**src/rtl/apb_pkg.sv**
```systemverilog
// Shared types and field widths for the APB requester and the apb_slave benches.
package apb_pkg;

  typedef enum logic [1:0] {
    IDLE   = 2'd0,
    SETUP  = 2'd1,
    ACCESS = 2'd2
  } apb_state_t;

  localparam int unsigned APB_STRB_W = 4;
  localparam int unsigned APB_ADDR_W = 8;
  localparam int unsigned APB_DATA_W = 8;
  localparam int unsigned APB_WAIT_W = 8;

endpackage

```
**src/rtl/apb_wait_timer.sv**
```systemverilog
// Wait-state counter for the APB requester: counts stalled ACCESS cycles and
// flags the cycle on which the LIMIT-th consecutive stall is seen.
module apb_wait_timer
  import apb_pkg::*;
#(
  parameter int unsigned LIMIT = 16
) (
  input  logic clk,
  input  logic rst_n,
  input  logic clear_i,
  input  logic stall_i,
  output logic expired_o
);

  localparam logic [APB_WAIT_W-1:0] LAST = APB_WAIT_W'(LIMIT - 1);

  logic [APB_WAIT_W-1:0] count_q, count_d;

  always_comb begin
    count_d = count_q;
    if (clear_i) begin
      count_d = '0;
    end else if (stall_i) begin
      count_d = count_q + 1'b1;
    end
  end

  always_ff @(posedge clk or negedge rst_n) begin
    if (!rst_n) begin
      count_q <= '0;
    end else begin
      count_q <= count_d;
    end
  end

  // count_q holds the stalls already seen, so this stall is the LIMIT-th one.
  assign expired_o = stall_i && (count_q == LAST);

endmodule

```
**src/rtl/apb_master.sv**
```systemverilog
// APB requester: one command in, one SETUP/ACCESS transfer out, one response pulse back.
// Define APB_MASTER_TIMEOUT_EN to abort transfers stalled for TIMEOUT_CYCLES ACCESS cycles.
module apb_master
  import apb_pkg::*;
#(
  parameter int unsigned ADDR_WIDTH     = 8,
  parameter int unsigned WIDTH          = 8,
  parameter int unsigned TIMEOUT_CYCLES = 16
) (
  input  logic                  clk,
  input  logic                  rst_n,
  // Command side: accepted on a cycle where cmd_valid && cmd_ready.
  input  logic                  cmd_valid,
  output logic                  cmd_ready,
  input  logic                  cmd_write,
  input  logic [ADDR_WIDTH-1:0] cmd_addr,
  input  logic [WIDTH-1:0]      cmd_wdata,
  input  logic [APB_STRB_W-1:0] cmd_strb,
  output logic                  rsp_valid,
  output logic [WIDTH-1:0]      rsp_rdata,
  output logic                  rsp_err,
  output logic [ADDR_WIDTH-1:0] paddr,
  output logic                  pwrite,
  output logic                  psel,
  output logic                  penable,
  output logic [WIDTH-1:0]      pwdata,
  output logic [APB_STRB_W-1:0] pstrb,
  input  logic [WIDTH-1:0]      prdata,
  input  logic                  pready,
  input  logic                  pslverr,
  output apb_state_t            dbg_state
);

  apb_state_t            state_q, state_d;
  logic [ADDR_WIDTH-1:0] paddr_q, paddr_d;
  logic                  pwrite_q, pwrite_d;
  logic [WIDTH-1:0]      pwdata_q, pwdata_d;
  logic [APB_STRB_W-1:0] pstrb_q, pstrb_d;
  logic                  psel_q, psel_d;
  logic                  penable_q, penable_d;
  logic                  rsp_valid_q, rsp_valid_d;
  logic [WIDTH-1:0]      rsp_rdata_q, rsp_rdata_d;
  logic                  rsp_err_q, rsp_err_d;
  logic                  timeout_hit;

`ifdef APB_MASTER_TIMEOUT_EN
  apb_wait_timer #(
    .LIMIT(TIMEOUT_CYCLES)
  ) u_wait_timer (
    .clk      (clk),
    .rst_n    (rst_n),
    .clear_i  (state_q == SETUP),
    .stall_i  ((state_q == ACCESS) && !pready),
    .expired_o(timeout_hit)
  );
`else
  logic unused_timeout_cfg;
  assign unused_timeout_cfg = (TIMEOUT_CYCLES == 0);
  assign timeout_hit        = 1'b0;
`endif

  always_comb begin
    state_d     = state_q;
    paddr_d     = paddr_q;
    pwrite_d    = pwrite_q;
    pwdata_d    = pwdata_q;
    pstrb_d     = pstrb_q;
    psel_d      = psel_q;
    penable_d   = penable_q;
    rsp_valid_d = 1'b0;
    rsp_rdata_d = rsp_rdata_q;
    rsp_err_d   = rsp_err_q;
    case (state_q)
      IDLE: begin
        if (cmd_valid) begin
          paddr_d  = cmd_addr;
          pwrite_d = cmd_write;
          pwdata_d = cmd_wdata;
          pstrb_d  = cmd_write ? cmd_strb : '0;
          psel_d   = 1'b1;
          state_d  = SETUP;
        end
      end
      SETUP: begin
        penable_d = 1'b1;
        state_d   = ACCESS;
      end
      ACCESS: begin
        // A ready slave wins over a timer expiring in the same cycle.
        if (pready) begin
          state_d     = IDLE;
          psel_d      = 1'b0;
          penable_d   = 1'b0;
          rsp_valid_d = 1'b1;
          rsp_rdata_d = pwrite_q ? '0 : prdata;
          rsp_err_d   = pslverr;
        end else if (timeout_hit) begin
          state_d     = IDLE;
          psel_d      = 1'b0;
          penable_d   = 1'b0;
          rsp_valid_d = 1'b1;
          rsp_rdata_d = '0;
          rsp_err_d   = 1'b1;
        end
      end
      default: begin
        state_d   = IDLE;
        psel_d    = 1'b0;
        penable_d = 1'b0;
      end
    endcase
  end

  always_ff @(posedge clk or negedge rst_n) begin
    if (!rst_n) begin
      state_q     <= IDLE;
      paddr_q     <= '0;
      pwrite_q    <= 1'b0;
      pwdata_q    <= '0;
      pstrb_q     <= '0;
      psel_q      <= 1'b0;
      penable_q   <= 1'b0;
      rsp_valid_q <= 1'b0;
      rsp_rdata_q <= '0;
      rsp_err_q   <= 1'b0;
    end else begin
      state_q     <= state_d;
      paddr_q     <= paddr_d;
      pwrite_q    <= pwrite_d;
      pwdata_q    <= pwdata_d;
      pstrb_q     <= pstrb_d;
      psel_q      <= psel_d;
      penable_q   <= penable_d;
      rsp_valid_q <= rsp_valid_d;
      rsp_rdata_q <= rsp_rdata_d;
      rsp_err_q   <= rsp_err_d;
    end
  end

  assign cmd_ready = (state_q == IDLE);
  assign paddr     = paddr_q;
  assign pwrite    = pwrite_q;
  assign pwdata    = pwdata_q;
  assign pstrb     = pstrb_q;
  assign psel      = psel_q;
  assign penable   = penable_q;
  assign rsp_valid = rsp_valid_q;
  assign rsp_rdata = rsp_rdata_q;
  assign rsp_err   = rsp_err_q;
  assign dbg_state = state_q;

endmodule
```
**config.mk**
```make
export PLATFORM = asap7
export DESIGN_NAME = apb_master
export DESIGN_NICKNAME = d
export VERILOG_FILES = /design/src/rtl/apb_pkg.sv /design/src/rtl/apb_wait_timer.sv /design/src/rtl/apb_master.sv
export SDC_FILE = /design/constraint.sdc
export NUM_CORES = 1
export LEC_CHECK = 0
export BUFFER_PORTS_ARGS = -buffer_cell BUFx2_ASAP7_75t_R
export CAP_MARGIN = 20
export CORE_ASPECT_RATIO = 1.5
export CORE_MARGIN = 1
export CORE_UTILIZATION = 45
export CORNER = BC
export CTS_BUF_LIST = BUFx4_ASAP7_75t_R
export CTS_CLUSTER_DIAMETER = 40
export DETAILED_ROUTE_END_ITERATION = 8
export PLACE_DENSITY = 0.82
export REMOVE_ABC_BUFFERS = 1
export SYNTH_ARGS = -nofsm -noshare
export SYNTH_HDL_FRONTEND = slang
export SYNTH_SLANG_ARGS = --single-unit
```
**constraint.sdc**
```tcl
# times in ps, capacitances in fF
create_clock -name clk -period 150 [get_ports clk]
set_input_delay 15 -clock clk [delete_from_list [all_inputs] [get_ports clk]]
set_output_delay 15 -clock clk [all_outputs]
set_load 0.5 [all_outputs]
```
==> results.yml, run 1 <==
power:
  powerDensity_nw_per_um2: 49800
  power.total_uw: 1670
  comb_power_share: 0.485
  clkPwrFrac: 0.126
  cellLeakagePower_uw: 0.0156
  intPower_uw: 1150
  pwr-share-seq: 0.390
  switching_share: 0.312
  p_sw_uw: 521
  ir_drop_v: 0.0224
worst_setup_path:
  crit_arrival_ps: 174
  worstReg2RegStart: "dbg_state[1]"
  cp-endpoint: "pwdata[0]"
  rr_endpoint: "pwdata[0]"
  crit_start: "dbg_state[1]"
  worstPathRequired_ps: 177
  reg2reg_depth: 4
  ff2ff_setup_slack_ps: 3
  startpoint_type: "register"
  worst_setup_path_end_kind: "register"
  crit_path_max_fanout: 21
  worstSetupPathType: "register to register"
placement:
  dp_hpwl_um: 344
  place.gp.congestion: 0.525
  io_buffers: 69
  placed_cell_area_um2: 31.0
synth:
  synth_area_um2: 23.2
  synth_top_area_frac: 0.572
  avgSynthCellArea_um2: 0.147
  ys_seq_elements: 35
  seq_area_frac_synth: 0.572
  netlist_top_cells_area: "DFFASRHQNx1 57%, AND2x2 9.4%, AO21x2 8.4%"
  yosys_warnings: 1
  synth_cell_type_count: 17
  synth_top_area_cell: "DFFASRHQNx1"
  synthCells: 158
status:
  outcome: "finished clean"
timing:
  grt_setup_unrepaired: "false"
  finalCriticalPeriod_ps: 147
  fmax_ghz: 6.81
  finalClockSkew_ps: 2.15
  setup_viol: 0
  tightest_slew_ps: 109
  slew_headroom: 0.658
  finalCritPeriodShare: 0.979
  hold_viol: 0
  slew_violations: 0
clock_network:
  clk_latency_ps: 41
  cts_tree: "built"
  path_clk_slew_ps: 17
  clock_path_buffers: 2
  cts_made_buffers: 5
  h-tree-depth: 2
  clock-root-buffer: "BUFx4"
  clock-sinks: 35
floorplanning:
  coreArea_um2: 50.4
  initial_core_util: 0.460
  io_pins: 70
  core.rowCount: 32
  die_y_um: 10.8
  die-area_um2: 84.9
  die_w_um: 7.86
routing:
  avgRoutedWirePerCell_um: 1.31
  ant_nets: 0
  dr.first_iter.drc_count: 13
  vias_per_cell: 5.01
  routed_wirelength_um: 464
  dr.pass1.iters: 2
  route.detailed.drc: 0
  dr_total_vias: 1772
global_route:
  grt_max_degree: 36
  overflow: 0
  grt_pass1_wl_um: 775
  grt_pass1_vias: 1822
  grt_usage: 0.0724
finish:
  final_common_cell: "BUFx2"
  layout.nets: 323
  area_delta_synth_final_pct: 44.7
  n_fill_cell: 282
  antenna_cells: 0
  final_cell_mix: "92 x BUFx2, 35 x INVx1, 35 x DFFASRHQNx1, 35 x TIEHIx1, 25 x AND2x2"
  final_core_util: 0.666
  drive_gt1_frac: 0.562
  design_area_um2: 33.6
run:
  max-cap-violations: 0
worst_hold_path:
  hold_class: "input pin to register"
-- per-layer routing --
layer / track usage / wire length, um
M4: 0.0419 / 60
M6: 0 / 0
M2: 0.136 / 149
M7: 0 / 0
M5: 0.0326 / 33
M3: 0.146 / 220
-- registers in the layout, summed over array words and instances, names as in the netlist --
register / count
rsp_valid: 1
pwrite: 1
penable: 1
rsp_err: 1
pstrb: 4
dbg_state: 2
rsp_rdata: 8
pwdata: 8
paddr: 8
psel: 1
-- worst max-delay path, cell delays in order (launching register included) --
cell	delay [ps]
DFFASRHQNx1	49
AND2x4	21
NAND2x2	9
BUFx3	26
AO21x2	22
-- power groups by stage --
stage | Combinational, uW | Clock [uW] | Sequential, uW
after global placement | 772 | 0 | 668
after CTS | 816 | 211 | 652
after floorplan | 477 | 0 | 680
final | 810 | 210 | 651
after detailed placement | 778 | 0 | 671
after global routing | 856 | 220 | 658
-- logic make-up (layout without fill, tap and decap cells) --
| family | count (synthesis) | after routing | share of synthesized area |
|---|---|---|---|
| other | 1 | 35 | 0.00189 |
| buffers and inverters | 44 | 142 | 0.107 |
| AOI/OAI and AO/OA | 35 | 35 | 0.151 |
| DFF | 35 | 35 | 0.572 |
| and+or+nand+nor | 43 | 43 | 0.167 |
-- what timing repair did --
| action | in CTS | in global routing |
|---|---|---|
| gates resized for setup | 0 | 1 |
| hold buffers | 23 | 0 |
| pin swaps | 0 | 0 |
| hold endpoints to repair | 56 | 0 |
| setup endpoints to repair | 2 | 1 |
| setup buffers | 2 | 0 |
-- worst min-delay path by stage --
stage | start | endpoint | slack, ps | cells past startpoint
after detailed placement | rst_n | rsp_valid | 38 | 1
after floorplan | rst_n | dbg_state[0] | -2 | 0
after CTS | pready | rsp_valid | 0.8 | 2
after global placement | rst_n | rsp_valid | 38 | 1
final | pready | rsp_valid | 0.6 | 2
after global routing | pready | psel | 0.7 | 3
-- synthesized netlist by cell type --
cell	count
BUFx6f	2
AND3x1	6
TIEHIx1	1
AO21x2	19
INVx1	36
NAND2x1	1
AO21x1	5
AO32x1	1
BUFx2	4
AND2x4	1
NAND2x2	1
BUFx12f	1
OA21x2	10
AND2x2	25
INVx3	1
OR3x1	9
DFFASRHQNx1	35
-- final cells by class --
cell class / instances / area, um^2 / share of cell area
clock buffer: 5 / 0.510 / 0.0152
clock inverter: 3 / 0.190 / 0.00565
inverter: 37 / 1.66 / 0.0495
multi-input combinational: 78 / 7.39 / 0.220
sequential: 35 / 13.3 / 0.395
tap: 64 / 1.87 / 0.0556
tie: 35 / 1.53 / 0.0456
timing repair buffer: 97 / 7.14 / 0.213
-- metrics by stage --
step	cells	hold WS, ps	setup WS [ps]	setup TNS (ps)
floorplan	185	-1.90	-35.9	-815
global placement	321	37.8	11.0	0
detailed placement	321	37.6	9.67	0
CTS	354	0.785	1.69	0
global route	354	0.652	0.674	0
finish	354	0.560	3.19	0
No activity file was read; power rests on OpenSTA's default activity.
==> inputs of run 2 (changes only) <==
Settings changed: BUFFER_PORTS_ARGS -buffer_cell BUFx2_ASAP7_75t_R to default, DONT_BUFFER_PORTS from default to 1, PLACE_DENSITY 0.82 to 0.69.
==> run 2 against run 1 <==
  * First-iteration DRC count decreased by 46%
  * Register-to-register slack got worse by 2 ps
  * Design area decreased by 9.5%
  * Non-clock buffer count decreased by 44
  * Core utilization decreased by 6.3 points
  * Critical endpoint is now pwdata[5]
  * Largest power group is now registers
==> results.yml, run 2 (synthesized netlist as in run 1, its figures left out) <==
floorplanning:
  initial_core_util: 0.460
  coreArea_um2: 50.4
  die-area_um2: 84.9
  die_w_um: 7.86
  core.rowCount: 32
  die_y_um: 10.8
  io_pins: 70
routing:
  routed_wirelength_um: 487
  dr_total_vias: 1676
  dr.first_iter.drc_count: 7
  route.detailed.drc: 0
  avgRoutedWirePerCell_um: 1.57
  vias_per_cell: 5.41
  dr.pass1.iters: 3
  ant_nets: 0
global_route:
  grt_usage: 0.0728
  m4_usage: 0.0429
  use_m3: 0.161
  grt_pass1_vias: 1702
  grt_pass1_wl_um: 769
  gr-usage-m2: 0.126
  grt_max_degree: 36
  overflow: 0
  top_usage_layer: "M3"
clock_network:
  cts_tree: "built"
  path_clk_slew_ps: 17
  clock-root-buffer: "BUFx4"
  cts_hold_buf: 50
  h-tree-depth: 2
  post-cts-setup-buffers: 0
  clk_latency_ps: 41
  clock-sinks: 35
  cts_made_buffers: 5
  cts-resized-gates: 0
  clock_path_buffers: 2
placement:
  placed_cell_area_um2: 26.0
  io_buffers: 0
  place.gp.congestion: 0.534
  dp_hpwl_um: 332
timing:
  finalCritPeriodShare: 0.994
  setup_viol: 0
  fmax_ghz: 6.70
  finalClockSkew_ps: 3.01
  grt_setup_unrepaired: "false"
  finalCriticalPeriod_ps: 149
  slew_headroom: 0.639
  slew_violations: 0
  tightest_slew_ps: 115
  hold_viol: 0
  holdWs_ps: 1.02
power:
  power.total_uw: 1500
  powerDensity_nw_per_um2: 49300
  cellLeakagePower_uw: 0.0136
  ir_drop_v: 0.0182
finish:
  final_cell_mix: "50 x BUFx2, 36 x INVx1, 35 x DFFASRHQNx1, 35 x TIEHIx1, 25 x AND2x2"
  antenna_cells: 0
  design_area_um2: 30.4
  layout.nets: 279
  drive_gt1_frac: 0.480
  final_common_cell: "BUFx2"
  area_delta_synth_final_pct: 30.9
  final_core_util: 0.603
worst_setup_path:
  worstPathRequired_ps: 177
  worstSetupPathType: "register to register"
  crit_path_max_fanout: 21
  startpoint_type: "register"
  crit_arrival_ps: 176
  worst_setup_path_end_kind: "register"
worst_hold_path:
  hold_class: "input pin to async pin"
status:
  outcome: "finished clean"
run:
  max-cap-violations: 0
==> run 2: layer usage <==
layer	part of all wire	vias up	wire, um
M1	-	619	-
M4	0.15	32	71
M2	0.29	883	139
M6	0	0	0
M3	0.50	142	245
M5	0.062	0	30
M7	0	-	0
==> run 2: final timing paths <==
kind / from / end / slack, ps / cells past startpoint
worst max register to register: dbg_state[1] / pwdata[5] / 0.9 / 4
min in group clk: cmd_valid / psel / 2 / 3
worst min register to register: rsp_rdata[3] / rsp_rdata[3] / 50 / 2
worst min-delay path: rst_n / rsp_rdata[2] / 1 / 2
max in group asynchronous: rst_n / rsp_err / 121 / 2
worst max-delay path: dbg_state[1] / pwdata[5] / 0.9 / 4
==> run 2: layout make-up <==
class                      instances  area [um^2]
clock buffer                       6        0.612
sequential                        35         13.3
timing repair buffer              53         3.91
fill                             240         20.0
tap                               64         1.87
tie                               35         1.53
inverter                          37         1.65
multi-input combinational         78         7.39
clock inverter                     2        0.146
==> run 2: critical path, cell delays in order (launching register included) <==
cell and delay [ps]:
DFFASRHQNx1 49, AND2x4 21, NAND2x2 9, BUFx3 25
AO21x2 22
==> run 2: through the flow <==
stage	setup TNS, ps	setup slack (ps)	std cells
after floorplan	-815	-35.9	185
after global placement	0	10.7	252
after detailed placement	0	8.85	252
after CTS	0	5.19	310
after global routing	0	0.199	310
final	0	0.853	310
==> run 2: power breakdown <==
part	internal, uW	switching, uW
logic	317	297
registers	595	66.8
clock network	102	119
total	1010	483
==> inputs of run 3 (changes only) <==
--- a/config.mk
+++ b/config.mk
@@ -12,7 +12,8 @@
 export CORNER = BC
 export CTS_BUF_LIST = BUFx4_ASAP7_75t_R
-export CTS_CLUSTER_DIAMETER = 40
+export CTS_CLUSTER_DIAMETER = 20
 export DETAILED_ROUTE_END_ITERATION = 8
 export DONT_BUFFER_PORTS = 1
+export HOLD_SLACK_MARGIN = 8.0
 export PLACE_DENSITY = 0.69
 export REMOVE_ABC_BUFFERS = 1
==> constraint.sdc (replaced) <==
# times in ps, capacitances in fF
create_clock -name clk -period 150 [get_ports clk]
set_input_delay 30 -clock clk [delete_from_list [all_inputs] [get_ports clk]]
set_output_delay 30 -clock clk [all_outputs]
set_load 0.5 [all_outputs]
==> run 3 against run 2 <==
  * Via count shrank 8.0%
  * Design area fell by 5.0%
  * Critical path type is now register to output pin
  * Total power shrank 0.34%
  * Sequential share of layout area increased by 2.3 points
  * Register-to-register slack better by 3 ps
  * First-iteration DRC count rose by 43%
  * Non-clock buffer count fell by 22
==> results.yml, run 3 (synthesized netlist as in run 1, its figures left out) <==
routing:
  avgRoutedWirePerCell_um: 1.56
  dr.pass1.iters: 3
  ant_nets: 0
  dr_total_vias: 1542
  route.detailed.drc: 0
  routed_wirelength_um: 450
  dr.first_iter.drc_count: 10
  vias_per_cell: 5.35
worst_setup_path:
  worstReg2RegStart: "dbg_state[1]"
  crit_path_max_fanout: 6
  reg2reg_depth: 3
  cp-endpoint: "dbg_state[0]"
  crit_arrival_ps: 117
  crit_start: "dbg_state[0]"
  startpoint_type: "register"
  rr_endpoint: "rsp_rdata[7]"
  worstSetupPathType: "register to output pin"
  ff2ff_setup_slack_ps: 4
  worstPathRequired_ps: 120
  worst_setup_path_end_kind: "output pin"
clock_network:
  cts_made_buffers: 5
  cts_tree: "built"
  clock-root-buffer: "BUFx4"
  clock_path_buffers: 2
  path_clk_slew_ps: 17
  clk_latency_ps: 41
  clock-sinks: 35
  h-tree-depth: 2
finish:
  layout.nets: 257
  final_core_util: 0.573
  final_cell_mix: "35 x INVx1, 35 x DFFASRHQNx1, 35 x TIEHIx1"
  drive_gt1_frac: 0.433
  n_fill_cell: 250
  antenna_cells: 0
  area_delta_synth_final_pct: 24.4
  design_area_um2: 28.9
floorplanning:
  io_pins: 70
  die_w_um: 7.86
  core.rowCount: 32
  die_y_um: 10.8
  coreArea_um2: 50.4
  initial_core_util: 0.460
  die-area_um2: 84.9
placement:
  io_buffers: 0
  place.gp.congestion: 0.534
  placed_cell_area_um2: 26.0
  dp_hpwl_um: 332
timing:
  finalCriticalPeriod_ps: 147
  finalCritPeriodShare: 0.977
  finalClockSkew_ps: 2.76
  fmax_ghz: 6.83
  slew_violations: 0
  grt_setup_unrepaired: "true"
  holdWs_ps: 9.78
  tightest_slew_ps: 110
  hold_viol: 0
  slew_headroom: 0.658
  setup_viol: 0
power:
  power.total_uw: 1490
  cellLeakagePower_uw: 0.0128
  ir_drop_v: 0.0170
  powerDensity_nw_per_um2: 51700
global_route:
  grt_usage: 0.0669
  grt_pass1_wl_um: 707
  overflow: 0
  grt_max_degree: 36
  grt_pass1_vias: 1625
run:
  max-cap-violations: 0
status:
  outcome: "finished clean"
worst_hold_path:
  hold_class: "input pin to register"
==> run 3: cell types whose count changed in the layout (fill, tap and decap cells not counted), sizes merged <==
cell  previous run  this run
BUF             59        37
==> run 3: worst min-delay path by stage <==
stage / from / to / slack [ps] / cells past startpoint
detailed placement: rst_n / rsp_rdata[5] / 14 / 0
global route: cmd_strb[2] / pstrb[2] / 9 / 3
CTS: rst_n / rsp_rdata[2] / 8 / 1
finish: cmd_strb[2] / pstrb[2] / 10 / 3
global placement: rst_n / rsp_rdata[5] / 14 / 0
floorplan: rst_n / dbg_state[0] / 13 / 0
==> run 3: timing repair <==
action / in CTS / in global routing
setup buffers: 0 / 2
gates resized for setup: 1 / 2
endpoints found under the setup margin: 1 / 3
hold endpoints to repair: 62 / 1
hold buffers: 25 / 1
==> run 3: final cells by class <==
cell class                 count  area [um^2]  area share
clock inverter                 2        0.146     0.00505
multi-input combinational     78         7.39       0.256
tap                           64         1.87      0.0647
timing repair buffer          31         2.36      0.0819
inverter                      37         1.68      0.0581
sequential                    35         13.3       0.460
tie                           35         1.53      0.0531
clock buffer                   6        0.612      0.0212
==> run 3: metal layers <==
layer  vias to the layer above  GRT usage  wire length, um
M4                          35     0.0404               64
M2                         805      0.112              131
M3                         127      0.146              220
M1                         575          -                -
M7                           -          0                0
M6                           0          0                0
M5                           0     0.0280               34
==> run 3: report_power, final <==
group | internal, uW | switching (uW)
Clock | 102 | 119
Sequential | 595 | 59.5
Combinational | 316 | 301
Total | 1010 | 479
==> run 3: critical path, cell delays in order (launching register included) <==
cell and delay, ps:
DFFASRHQNx1 46, BUFx3 22, INVx3 7
==> run 3: stage by stage <==
stage | setup TNS, ps | cells | setup slack [ps]
2_1_floorplan | -815 | 185 | -35.9
3_3_place_gp | 0 | 252 | 10.7
3_5_place_dp | 0 | 252 | 8.85
4_1_cts | 0 | 285 | 1.12
5_1_grt | -0.171 | 288 | -0.171
6_report | 0 | 288 | 3.49
